**config.mk**
```make
export PLATFORM = asap7
export DESIGN_NAME = pc_fetch_sequencer
export DESIGN_NICKNAME = d
export VERILOG_FILES = /design/src/rtl/otter_pkg.sv /design/src/rtl/pc_next_mux.sv /design/src/rtl/pc_fetch_sequencer.sv
export SDC_FILE = /design/constraint.sdc
export NUM_CORES = 1
export LEC_CHECK = 0
export BUFFER_PORTS_ARGS = -buffer_cell BUFx2_ASAP7_75t_R
export CELL_PAD_IN_SITES_DETAIL_PLACEMENT = 0
export CELL_PAD_IN_SITES_GLOBAL_PLACEMENT = 2
export CORE_MARGIN = 3
export CORE_UTILIZATION = 30
export CORNER = BC
export CTS_BUF_LIST = BUFx8_ASAP7_75t_R BUFx16f_ASAP7_75t_R
export DETAILED_ROUTE_END_ITERATION = 12
export PLACE_DENSITY_LB_ADDON = 0.25
export SLEW_MARGIN = 20
export SYNTH_ARGS = -nofsm -noshare
export SYNTH_HDL_FRONTEND = slang
export SYNTH_SLANG_ARGS = --single-unit
```
**constraint.sdc**
```tcl
# times in ps, capacitances in fF
create_clock -name CLK -period 660 [get_ports CLK]
set_input_delay 99 -clock CLK [delete_from_list [all_inputs] [get_ports CLK]]
set_output_delay 99 -clock CLK [all_outputs]
set_load 2 [all_outputs]
```
**src/rtl/otter_pkg.sv**
```systemverilog
// Shared OTTER types: PC source encoding, fetch FSM states, reset vector.
package otter_pkg;

  typedef enum logic [2:0] {
    PC_SRC_INC    = 3'd0,
    PC_SRC_JALR   = 3'd1,
    PC_SRC_BRANCH = 3'd2,
    PC_SRC_JAL    = 3'd3,
    PC_SRC_MTVEC  = 3'd4,
    PC_SRC_MEPC   = 3'd5
  } pc_src_t;

  typedef enum logic [1:0] {
    FS_HOLD,
    FS_FETCH,
    FS_READY
  } fetch_state_t;

  localparam logic [31:0] OTTER_RESET_VECTOR = 32'h0000_0000;

  // Word alignment test used on every candidate PC.
  function automatic logic is_aligned(input logic [31:0] addr);
    return (addr[1:0] == 2'b00);
  endfunction

endpackage

```
**src/rtl/pc_next_mux.sv**
```systemverilog
// Next-PC source select. JALR targets get bit0 cleared before the
// alignment test; encodings 6 and 7 fall back to the sequential PC.
import otter_pkg::*;

module pc_next_mux (
  input  logic [2:0]  i_sel,
  input  logic [31:0] i_pc_plus4,
  input  logic [31:0] i_jalr,
  input  logic [31:0] i_branch,
  input  logic [31:0] i_jal,
  input  logic [31:0] i_mtvec,
  input  logic [31:0] i_mepc,
  output logic [31:0] o_target,
  output logic        o_misalign
);

  logic [31:0] w_jalr_masked;

  assign w_jalr_masked = i_jalr & ~32'h0000_0001;

  // Source select; misalignment is judged on the final (masked) target.
  always_comb begin
    o_target = i_pc_plus4;
    case (i_sel)
      PC_SRC_JALR:   o_target = w_jalr_masked;
      PC_SRC_BRANCH: o_target = i_branch;
      PC_SRC_JAL:    o_target = i_jal;
      PC_SRC_MTVEC:  o_target = i_mtvec;
      PC_SRC_MEPC:   o_target = i_mepc;
      default:       o_target = i_pc_plus4;
    endcase
    o_misalign = ~is_aligned(o_target);
  end

endmodule

```
**src/rtl/pc_fetch_sequencer.sv**
```systemverilog
// PC stage: holds PC, runs a single-outstanding instruction fetch and
// captures the returned word into IR. PC updates only from READY.
import otter_pkg::*;

module pc_fetch_sequencer #(
  parameter logic [31:0] RESET_VECTOR = OTTER_RESET_VECTOR,
  parameter int          PC_INC       = 4
) (
  input  logic        CLK,
  input  logic        RST,
  input  logic        PC_WRITE,
  input  logic [2:0]  PC_SOURCE,
  input  logic [31:0] JALR,
  input  logic [31:0] BRANCH,
  input  logic [31:0] JAL,
  input  logic [31:0] MTVEC,
  input  logic [31:0] MEPC,
  input  logic        IMEM_VALID,
  input  logic [31:0] IMEM_RDATA,
  output logic        IMEM_REQ,
  output logic [31:0] IMEM_ADDR,
  output logic [31:0] PC,
  output logic [31:0] PC_PLUS4,
  output logic [31:0] IR,
  output logic        IR_VALID,
  output logic        MISALIGN
);

  fetch_state_t r_state, w_next_state;
  logic [31:0]  r_pc, r_ir;
  logic         r_ir_valid, r_misalign;

  logic [31:0]  w_pc_plus4, w_target;
  logic         w_target_mis;
  logic         w_imem_req, w_ir_load, w_pc_load, w_mis_set;

  assign w_pc_plus4 = r_pc + 32'(PC_INC);

  pc_next_mux u_next_mux (
    .i_sel      (PC_SOURCE),
    .i_pc_plus4 (w_pc_plus4),
    .i_jalr     (JALR),
    .i_branch   (BRANCH),
    .i_jal      (JAL),
    .i_mtvec    (MTVEC),
    .i_mepc     (MEPC),
    .o_target   (w_target),
    .o_misalign (w_target_mis)
  );

  // State register; reset parks in HOLD so a stale response is dropped.
  always_ff @(posedge CLK or posedge RST) begin
    if (RST) r_state <= FS_HOLD;
    else     r_state <= w_next_state;
  end

  // Next state plus the per-cycle strobes for PC/IR/MISALIGN updates.
  always_comb begin
    w_next_state = r_state;
    w_imem_req   = 1'b0;
    w_ir_load    = 1'b0;
    w_pc_load    = 1'b0;
    w_mis_set    = 1'b0;
    case (r_state)
      FS_HOLD: w_next_state = FS_FETCH;
      FS_FETCH: begin
        w_imem_req = 1'b1;
        if (IMEM_VALID) begin
          w_ir_load    = 1'b1;
          w_next_state = FS_READY;
        end
      end
      FS_READY: begin
        if (PC_WRITE) begin
          if (w_target_mis) begin
            w_mis_set = 1'b1;
          end else begin
            w_pc_load    = 1'b1;
            w_next_state = FS_FETCH;
          end
        end
      end
      default: w_next_state = FS_HOLD;
    endcase
  end

  // PC register; a rejected (misaligned) target leaves it untouched.
  always_ff @(posedge CLK or posedge RST) begin
    if (RST)            r_pc <= RESET_VECTOR;
    else if (w_pc_load) r_pc <= w_target;
  end

  // IR capture and validity: set on response, cleared when PC moves.
  always_ff @(posedge CLK or posedge RST) begin
    if (RST) begin
      r_ir       <= 32'h0;
      r_ir_valid <= 1'b0;
    end else if (w_ir_load) begin
      r_ir       <= IMEM_RDATA;
      r_ir_valid <= 1'b1;
    end else if (w_pc_load) begin
      r_ir_valid <= 1'b0;
    end
  end

  // One-cycle misalign pulse for each rejected PC_WRITE.
  always_ff @(posedge CLK or posedge RST) begin
    if (RST) r_misalign <= 1'b0;
    else     r_misalign <= w_mis_set;
  end

  assign IMEM_REQ  = w_imem_req;
  assign IMEM_ADDR = r_pc;
  assign PC        = r_pc;
  assign PC_PLUS4  = w_pc_plus4;
  assign IR        = r_ir;
  assign IR_VALID  = r_ir_valid;
  assign MISALIGN  = r_misalign;

endmodule

```
==> results.md, run 1 <==
* Status: finished, final reports clean
* M2 usage at about 15%
* Inserted Clock Buffers at 9
* Number of fill cells at 1493
* Sequential area share after synthesis at 32.4%
* Tmin final at 457 ps
* Starting Density at 30.8%
* Most used DFF post-synth: DFFASRHQNx1
* Final setup fails at 0
* M4 GRT Util at about 8.4%
* Dpl cell area at 104 sq um
* Layout cell share with drive strength beyond 1 at 52.7%
* Worst IR Drop VDD at 0.00351 V
* Drt wl/cell at 3.15 um
* Hold Crit Class: reg -> reg
* Vias at 7513
* I/O Buffers at approximately 330
* Final Max Tran Viols at 0
* DRC Markers at 0
* Async S/R FF share, synth at 100%
* Clk Latency, worst-skew pair at 41 ps
* M3 usage at 12.5%
* Clk Tree Root Cell: BUFx8
* Clk buf depth at 2
* Total grt overflow at 0
* Synth Area per Inst at 0.126 sq um
* MaxCap Viol Count at 0
* Slew headroom at 23.5%
* Kind of critical path: in -> reg
* Final setup TNS at 0 ps
* Core region area at 258 sq um
* WP data required at 686 ps
* Busiest grt layer: M2
* TritonRoute pass-1 iters at 4
* Remaining antenna violation count at 0
* Initial drt markers at 210
* Synthesized cell area at 79.5 sq um
* Post-synthesis register bit count at 68
* CP endpoint kind: flip-flop
* Clock transition at path regs at 12 ps
* Nets at approximately 1200
* Clk sink count at slightly below 70
* Hpwl dp at 2850 um
* Ys Warns at 1
* Row Count at 59
* PwrDens at 10900 nW/um^2
* Area Overhead vs Synth at 34.6%
* Die height at 22.3 um
* Final critical-path share of the clock period at 69.3%
* Layout Skew at 2.63 ps
* Number of I/O pins at 330
* Leak at between 50 and 60 nW
* CTS resizes at 0
* Startpoint Class: primary input
* Cell count after synthesis at 633
* DR vias/cell at 6.90
* Vias in the first global route at 6811
* Hold_buf cts at 0
* Design area at 107 sq um
* Post-CTS Setup Inserts at 0
* Routed wire length at 3430 um
* First-pass GRT wire length at 4770 um
* Pin count of the biggest net entering global routing at 69
* Fmax at 2.19 GHz
* Worst EP arrival at approximately 480 ps
* Placer congestion estimate at 0.541
* Die area at 496 sq um
* N_diodes at 0
* CP max FO at 29
* RSZ-0062 raised after global routing: no
* CTS tree: done
* DIE WIDTH at 22.3 um
* Distinct cells, synth at 38
* Worst slew pin tran at 245 ps
* Htree depth at 3
* Final Hold Viols at 0
* GRT Resource Usage Total at 7.90%
## area by class of cell
| type | count | area, sq um | share of cell area [%] |
|---|---|---|---|
| tie | 68 | 2.97 | 2.78 |
| tap | 118 | 3.44 | 3.22 |
| timing repair buffer | 335 | 25.0 | 23.4 |
| clock inverter | 7 | 0.510 | 0.477 |
| multi-input combinational | 409 | 44.4 | 41.5 |
| inverter | 75 | 3.30 | 3.08 |
| sequential | 68 | 25.8 | 24.1 |
| clock buffer | 9 | 1.57 | 1.47 |
## worst paths after layout
path                              start       endpoint  slack [ps]  depth (start not counted)
max in group asynchronous           RST  IMEM_ADDR[24]         521                          4
hold / removal                 IR_VALID       IR_VALID          39                          1
setup / recovery           PC_SOURCE[1]  IMEM_ADDR[11]         203                          9
hold reg to reg                IR_VALID       IR_VALID          39                          1
setup reg to reg           IMEM_ADDR[2]  IMEM_ADDR[31]         350                          6
min in group asynchronous           RST         IR[21]          65                          2
## cells in the final DEF (no fill, tap or decap), types with 5 or more instances in the layout
| master | count |
|---|---|
| OR3x1 | 20 |
| TIEHIx1 | 68 |
| OR2x2 | 8 |
| INVx2 | 5 |
| OR4x1 | 9 |
| AND2x2 | 43 |
| OAI21x1 | 13 |
| OA22x2 | 6 |
| OA211x2 | 7 |
| BUFx8 | 9 |
| XNOR2x2 | 20 |
| AND3x1 | 13 |
| OA21x2 | 65 |
| AO32x1 | 20 |
| OR5x1 | 6 |
| NOR2x1 | 5 |
| AO221x1 | 20 |
| NAND2x1 | 39 |
| AOI211x1 | 5 |
| INVx1 | 74 |
| OAI22x1 | 6 |
| AO21x1 | 64 |
| AO22x1 | 5 |
| BUFx2 | 328 |
| BUFx3 | 5 |
| DFFASRHQNx1 | 68 |
| AOI22x1 | 10 |
## state kept, by name, summed over array words and instances, names as in the netlist
register   count
r_state        2
IR            32
IR_VALID       1
IMEM_ADDR     32
MISALIGN       1
## per-layer routing
layer  routed length (um)  vias up  part of all wire, %
M1                      -     2797                    -
M2                   1190     3970                   35
M3                   1290      588                   38
M4                    725      158                   21
M5                    228        0                  6.7
M6                      0        0                    0
M7                      0        -                    0
## logic make-up after synthesis
| group | after synthesis | synth area share, % |
|---|---|---|
| buffers and inverters | 155 | 11.6 |
| XOR/XNOR | 23 | 4.68 |
| AO/OA/AOI/OAI | 231 | 33.2 |
| flip-flops | 68 | 32.4 |
| other | 1 | 0.0550 |
| AND/OR/NAND/NOR | 155 | 17.9 |
## worst max-delay path, cell delays in order
cell and delay (ps):
BUFx2 33, INVx1 14, BUFx3 34, AND3x1 73, AOI221x1 28, AND4x1 19, BUFx3 24, NAND2x1 90
OA22x2 39
## per-stage QoR
stage | instances | hold slack, ps | utilization [%] | setup slack [ps] | power (mW)
CTS | 1087 | 39.1 | 41.2 | 209 | 1.18
global placement | 1071 | 38.4 | 40.4 | 164 | 1.05
detailed placement | 1071 | 38.9 | 40.4 | 166 | 1.05
global route | 1089 | 39.6 | 41.5 | 189 | 1.22
finish | 1089 | 38.7 | 41.5 | 203 | 1.16
floorplan | 700 | 37.1 | - | 317 | 0.830
## synth_stat cells, types with 2 or more instances
master / instances / area, sq um
OR3x1: 21 / 1.84
OA22x2: 6 / 0.875
OR2x2: 8 / 0.700
AND3x1: 13 / 1.14
AO21x1: 64 / 5.60
INVx1: 75 / 3.28
AO222x2: 4 / 0.700
XNOR2x2: 20 / 3.21
AOI211x1: 5 / 0.875
OA21x2: 65 / 6.63
OR5x1: 6 / 0.700
NOR2x1: 5 / 0.437
AO221x1: 20 / 2.92
NOR3x1: 3 / 0.481
BUFx3: 5 / 0.437
OAI22x1: 6 / 0.875
OAI21x1: 13 / 1.52
AND4x1: 4 / 0.408
AOI22x1: 10 / 1.46
BUFx2: 74 / 5.39
OA211x2: 7 / 0.816
AOI221x1: 4 / 0.816
AND2x2: 43 / 3.76
AO22x1: 5 / 0.656
XNOR2x1: 2 / 0.350
DFFASRHQNx1: 68 / 25.8
AO32x1: 20 / 2.33
OR4x1: 9 / 0.919
NAND2x1: 39 / 3.41
## where the power goes
part	internal (mW)	switching, mW
registers	0.270	0.0759
logic	0.351	0.338
clock network	0.0664	0.0620
Note: power is estimated with default switching activity, not from simulation.
==> inputs of run 2 (changes only) <==
--- a/config.mk
+++ b/config.mk
@@ -5,11 +5,12 @@
 export SDC_FILE = /design/constraint.sdc
 export NUM_CORES = 1
 export LEC_CHECK = 0
+export ABC_AREA = 1
 export BUFFER_PORTS_ARGS = -buffer_cell BUFx2_ASAP7_75t_R
 export CELL_PAD_IN_SITES_DETAIL_PLACEMENT = 0
 export CELL_PAD_IN_SITES_GLOBAL_PLACEMENT = 2
 export CORE_MARGIN = 3
-export CORE_UTILIZATION = 30
+export CORE_UTILIZATION = 25
 export CORNER = BC
 export CTS_BUF_LIST = BUFx8_ASAP7_75t_R BUFx16f_ASAP7_75t_R
 export DETAILED_ROUTE_END_ITERATION = 12
==> constraint.sdc (replaced) <==
# times in ps, capacitances in fF
create_clock -name CLK -period 420 [get_ports CLK]
set_input_delay 63 -clock CLK [delete_from_list [all_inputs] [get_ports CLK]]
set_output_delay 63 -clock CLK [all_outputs]
set_load 2 [all_outputs]
==> run 2 against run 1 <==
Synthesized cell count is 5.2% higher. Via count is 2.2% lower. Total power is 47% higher. Sequential power is 36% higher. Register-to-register slack worse by 210 ps. Die area is 19% higher. Sequential share of layout area is 1.0 points lower. Setup slack worse by 140 ps. Worst hold slack better by 1.3 ps. Core utilization is 7.0 points lower. Final area is 4.3% higher. Largest cell class unchanged.
==> results.md, run 2 <==
* Worst slew pin tran at 210 ps
* Cell taking the most area after synthesis: DFFASRHQNx1
* DRC Markers at 0
* Slew headroom at 34.3%
* WP data required at 357 ps
* Number of I/O pins at 330
* Routed wire length at 3500 um
* Post-synthesis register bit count at around 70
* Tmin final at 356 ps
* Cell count after synthesis at approximately 670
* Clk buf depth at 2
* Core region area at 324 sq um
* CTS resizes at 0
* Async S/R FF share, synth at 100%
* Hold Crit Class: in -> reg
* Final critical-path share of the clock period at 84.8%
* Final setup fails at 0
* Fmax at 2.81 GHz
* DR vias/cell at roughly 6.4
* Dpl cell area at between 100 and 150 sq um
* Final setup TNS at 0 ps
* PwrDens at 15300 nW/um^2
* Final Max Tran Viols at 0
* Clk sink count at a little under 70
* MaxCap Viol Count at 0
* Design area at roughly 110 sq um
* Most common cell after layout, fill and taps aside: BUFx2
* Synth Area per Inst at 0.125 sq um
* Placer congestion estimate at approximately 0.57
* Final Hold Viols at 0
* Leak at roughly 59 nW
* Distinct cells, synth at 30
* CP max FO at 7
* Post-synth top cells: INVx1, NAND2x1, DFFASRHQNx1, BUFx2, AND3x1
* Layout cell share with drive strength beyond 1 at 39.7%
* GRT Resource Usage Total at 6.99%
* Worst EP arrival at 293 ps
* Most frequent cells in the layout: BUFx2, INVx1, NAND2x1, DFFASRHQNx1, TIEHIx1
* TritonRoute pass-1 iters at 4
* Die height at 24.3 um
* Synthesized cell area at about 83 sq um
* Ys Warns at 1
* Inserted Clock Buffers at 9
* Status: finished, final reports clean
* Hpwl dp at 2970 um
* I/O Buffers at 328
* CTS tree: done
* Htree depth at 3
* Area share of the largest cell type after synthesis at 30.9%
* Row Count at 66
* Hold_buf cts at 0
* Drt wl/cell at 3.05 um
* DIE WIDTH at between 20 and 25 um
* Die area at 589 sq um
* Cell with the most instances after synthesis: INVx1
* Layout Skew at 2.83 ps
* Remaining antenna violation count at 0
* Post-CTS Setup Inserts at 0
* Worst IR Drop VDD at 0.00267 V
* Vias in the first global route at 7049
* RSZ-0062 raised after global routing: no
* Total grt overflow at 0
* Sequential area share after synthesis at 30.9%
* Clk Latency, worst-skew pair at 42 ps
* Starting Density at 25.7%
* Nets at approximately 1200
* N_diodes at 0
* Most used DFF post-synth: DFFASRHQNx1
* FF-to-FF setup slack at around 140 ps
* Clock transition at path regs at 12 ps
* First-pass GRT wire length at 4870 um
* Initial drt markers at 150
* Vias at 7350
* Kind of critical path: reg -> out
* Area Overhead vs Synth at 33.8%
* Startpoint Class: flip-flop
* CP endpoint kind: output port
* Fin util at between 30% and 40%
* Cells taking the most area after synthesis: DFFASRHQNx1, NAND2x1, AOI22x1
* Pin count of the biggest net entering global routing at 53
* Clk Tree Root Cell: BUFx8
[run 2: path summary, 6_finish.rpt]
path,from,to,cells past startpoint
setup / recovery,IMEM_ADDR[2],PC_PLUS4[27],9
hold / removal,PC_WRITE,r_state[0],3
setup reg to reg,r_state[1],IMEM_ADDR[11],6
hold reg to reg,IMEM_ADDR[4],IMEM_ADDR[4],1
max in group asynchronous,RST,IR[31],3
min in group asynchronous,RST,IMEM_ADDR[24],2
[run 2: per-layer routing]
metal | up-vias | track usage, % | routed length, um
M3 | 475 | 10.8 | 1270
M1 | 2804 | - | -
M7 | - | 0 | 0
M5 | 2 | 3.38 | 283
M4 | 134 | 7.43 | 697
M2 | 3935 | 13.5 | 1250
M6 | 0 | 0 | 3
[run 2: cell type report]
type / instances / area [sq um]
fill: 1733 / 213
multi-input combinational: 435 / 48.1
sequential: 68 / 25.8
timing repair buffer: 336 / 24.6
inverter: 91 / 4.08
tap: 132 / 3.85
tie: 68 / 2.97
clock buffer: 11 / 1.92
clock inverter: 5 / 0.321
[run 2: report_power, final]
part | leakage, nW | total, mW | internal [mW] | switching [mW]
registers | 7.66 | 0.470 | 0.390 | 0.0798
clock network | 1.87 | 0.219 | 0.122 | 0.0969
logic | 49.2 | 1.02 | 0.437 | 0.585
[run 2: cells by family (layout without fill, tap and decap cells)]
kind of cell    after synthesis  after routing  share of synthesized area (%)
flops                        68             68                           30.9
simple gates                243            243                           29.6
compound gates              181            181                           25.9
xor+xnor                     11             11                           2.11
other cells                   1             68                         0.0524
buf+inv                     162            443                           11.4
[run 2: worst max-delay path, stage by stage (launching register included)]
cell and delay (ps):
DFFASRHQNx1 59, NOR2x2 19, NAND2x2 19, NOR2x1 25, NAND2x2 27, NOR2x2 22, NAND2x2 22, OR2x2 20
AND2x2 14, BUFx2 15
[run 2: per-stage QoR]
stage / instances / setup slack (ps) / power, mW / hold WS [ps]
CTS: 1146 / 62.1 / 1.74 / 37.4
global placement: 1130 / 75.0 / 1.52 / 40.1
global route: 1146 / 48.7 / 1.80 / 38.4
detailed placement: 1130 / 74.6 / 1.52 / 41.1
finish: 1146 / 63.7 / 1.71 / 40.0
floorplan: 733 / 144 / 1.18 / 39.0
==> inputs of run 3 (changes only) <==
==> constraint.sdc (replaced) <==
# times in ps, capacitances in fF
create_clock -name CLK -period 320 [get_ports CLK]
set_input_delay 48 -clock CLK [delete_from_list [all_inputs] [get_ports CLK]]
set_output_delay 48 -clock CLK [all_outputs]
set_load 2 [all_outputs]
==> run 3 against run 2 <==
Clock skew up 0.92 ps. Combinational power grew 34%. Sequential power increased by 30%. Critical endpoint is now PC_PLUS4[25]. Clock-buffer cell count fell by 1.
==> results.md, run 3 (synthesis gave the netlist of run 2 again) <==
* Status: finished, final reports clean
* I/O Buffers at 328
* Worst slew pin tran at 132 ps
* Tot Pwr at 2.25 mW
* Kind of critical path: reg -> out
* Most common cell after layout, fill and taps aside: BUFx2
* Hold Crit Class: in -> reg
* Setup WS post-layout at 12.0 ps
* Clock transition at path regs at 14 ps
* Clk network pwr share at about 12%
* DRC Markers at 0
* Clk Tree Root Cell: BUFx8
* Switching pwr at 1.01 mW
* Layout cell share with drive strength beyond 1 at 40.6%
* DP Worst Slack at 29.0 ps
* Number of I/O pins at 330
* Sw frac at 44.7%
* Clk sink count at 68
* Vias at 7415
* TritonRoute pass-1 iters at 4
* Inserted Clock Buffers at 9
* Leak at 60.5 nW
* Final cell count without fillers at approximately 1200
* Layout Skew at 3.74 ps
* CP max FO at 7
* PwrDens at 19900 nW/um^2
* Htree depth at 3
* Placer congestion estimate at about 0.57
* Slew headroom at 58.7%
* Worst IR Drop VDD at approximately 0.0034 V
* Final critical-path share of the clock period at approximately 96%
* Startpoint Class: flip-flop
* Die height at 24.3 um
* Pint at 1.25 mW
* Die area at 589 sq um
* Most frequent cells in the layout: BUFx2, INVx1, NAND2x1, DFFASRHQNx1, TIEHIx1
* Starting Density at 25.7%
* Area Overhead vs Synth at 35.6%
* FF-to-FF setup slack at around 86 ps
* Worst EP arrival at ~260 ps
* Final setup fails at 0
* DR vias/cell at 6.39
* Initial drt markers at approximately 170
* Hpwl dp at approximately 3000 um
* Drt wl/cell at 3.03 um
* Logic pwr share at between 60 and 70%
* N_diodes at 0
* DP Cell Count at roughly 1100
* Final Max Tran Viols at 0
* Hold_buf cts at 0
* Fmax at ~3.2 GHz
* CP endpoint kind: output port
* Remaining antenna violation count at 0
* Core region area at around 320 sq um
* Final setup TNS at 0 ps
* R2R depth at 10
* Vias in the first global route at about 7000
* DIE WIDTH at 24.3 um
* Clk buf depth at 2
* Share of power burned in registers at 27.0%
* CTS tree: done
* GRT Resource Usage Total at 7.02%
* Hold Path Cell Cnt at 3
* MaxCap Viol Count at 0
* Clk Latency, worst-skew pair at between 40 and 50 ps
* Row Count at 66
* Tmin final at 308 ps
* First-pass GRT wire length at 4870 um
* Final Hold Viols at 0
* Nets at 1223
* Total grt overflow at 0
* Pin count of the biggest net entering global routing at 39
* Routed wire length at 3520 um
* WP data required at 272 ps
run 3: cell types whose count changed in the layout (fill, tap and decap cells not counted), sizes merged:
cell / delta
BUF: +14
INV: +1
run 3: path summary, 6_finish.rpt:
path,from,to
min reg2reg,IMEM_ADDR[4],IMEM_ADDR[4]
max in group asynchronous,RST,IMEM_ADDR[21]
max reg2reg,IMEM_ADDR[4],IMEM_ADDR[14]
max,IMEM_ADDR[4],PC_PLUS4[25]
min,PC_WRITE,r_state[0]
min in group asynchronous,RST,IMEM_ADDR[24]
run 3: layout make-up:
| type | instances | area (sq um) |
|---|---|---|
| clock buffers | 10 | 1.75 |
| clock inverters | 6 | 0.379 |
| fillers | 1779 | 211 |
| inverters | 91 | 4.08 |
| multi-input cells | 435 | 48.1 |
| flip-flops and latches | 68 | 25.8 |
| well taps | 132 | 3.85 |
| tie cells | 68 | 2.97 |
| repair buffers | 351 | 26.2 |
run 3: power groups by stage:
| stage | clock network, mW | logic [mW] | registers [mW] |
|---|---|---|---|
| 3_3_place_gp | 0 | 1.38 | 0.623 |
| 3_5_place_dp | 0 | 1.38 | 0.624 |
| 4_1_cts | 0.283 | 1.40 | 0.610 |
| 5_1_grt | 0.294 | 1.46 | 0.617 |
| 2_1_floorplan | 0 | 0.934 | 0.617 |
| 6_report | 0.277 | 1.37 | 0.609 |
run 3: repair_timing:
action,in CTS,in global routing
setup endpoints to repair,11,12
setup buffers,4,0
pin swaps,1,0
gates resized for setup,0,1
run 3: through the flow:
stage	utilization (%)	hold WS [ps]	area [sq um]
3_5_place_dp	34.1	40.6	111
2_1_floorplan	-	39.0	86.4
3_3_place_gp	34.1	40.3	111
5_1_grt	34.9	22.3	113
6_report	34.9	24.3	113
4_1_cts	34.9	21.6	113
run 3: critical path: stages, from the launching register on:
cell         delay [ps]
DFFASRHQNx1          49
INVx2                14
NAND2x2              20
NOR2x2               19
NAND2x2              19
NOR2x2               19
NAND2x2              22
OR2x2                20
AND2x2               14
BUFx2                15
run 3: per-layer routing:
| metal | track usage [%] | vias to the layer above | wire, um |
|---|---|---|---|
| M1 | - | 2834 | - |
| M2 | 13.8 | 3947 | 1270 |
| M3 | 11.0 | 497 | 1290 |
| M4 | 7.02 | 137 | 678 |
| M5 | 3.42 | 0 | 283 |
| M6 | 0 | 0 | 0 |
| M7 | 0 | - | 0 |
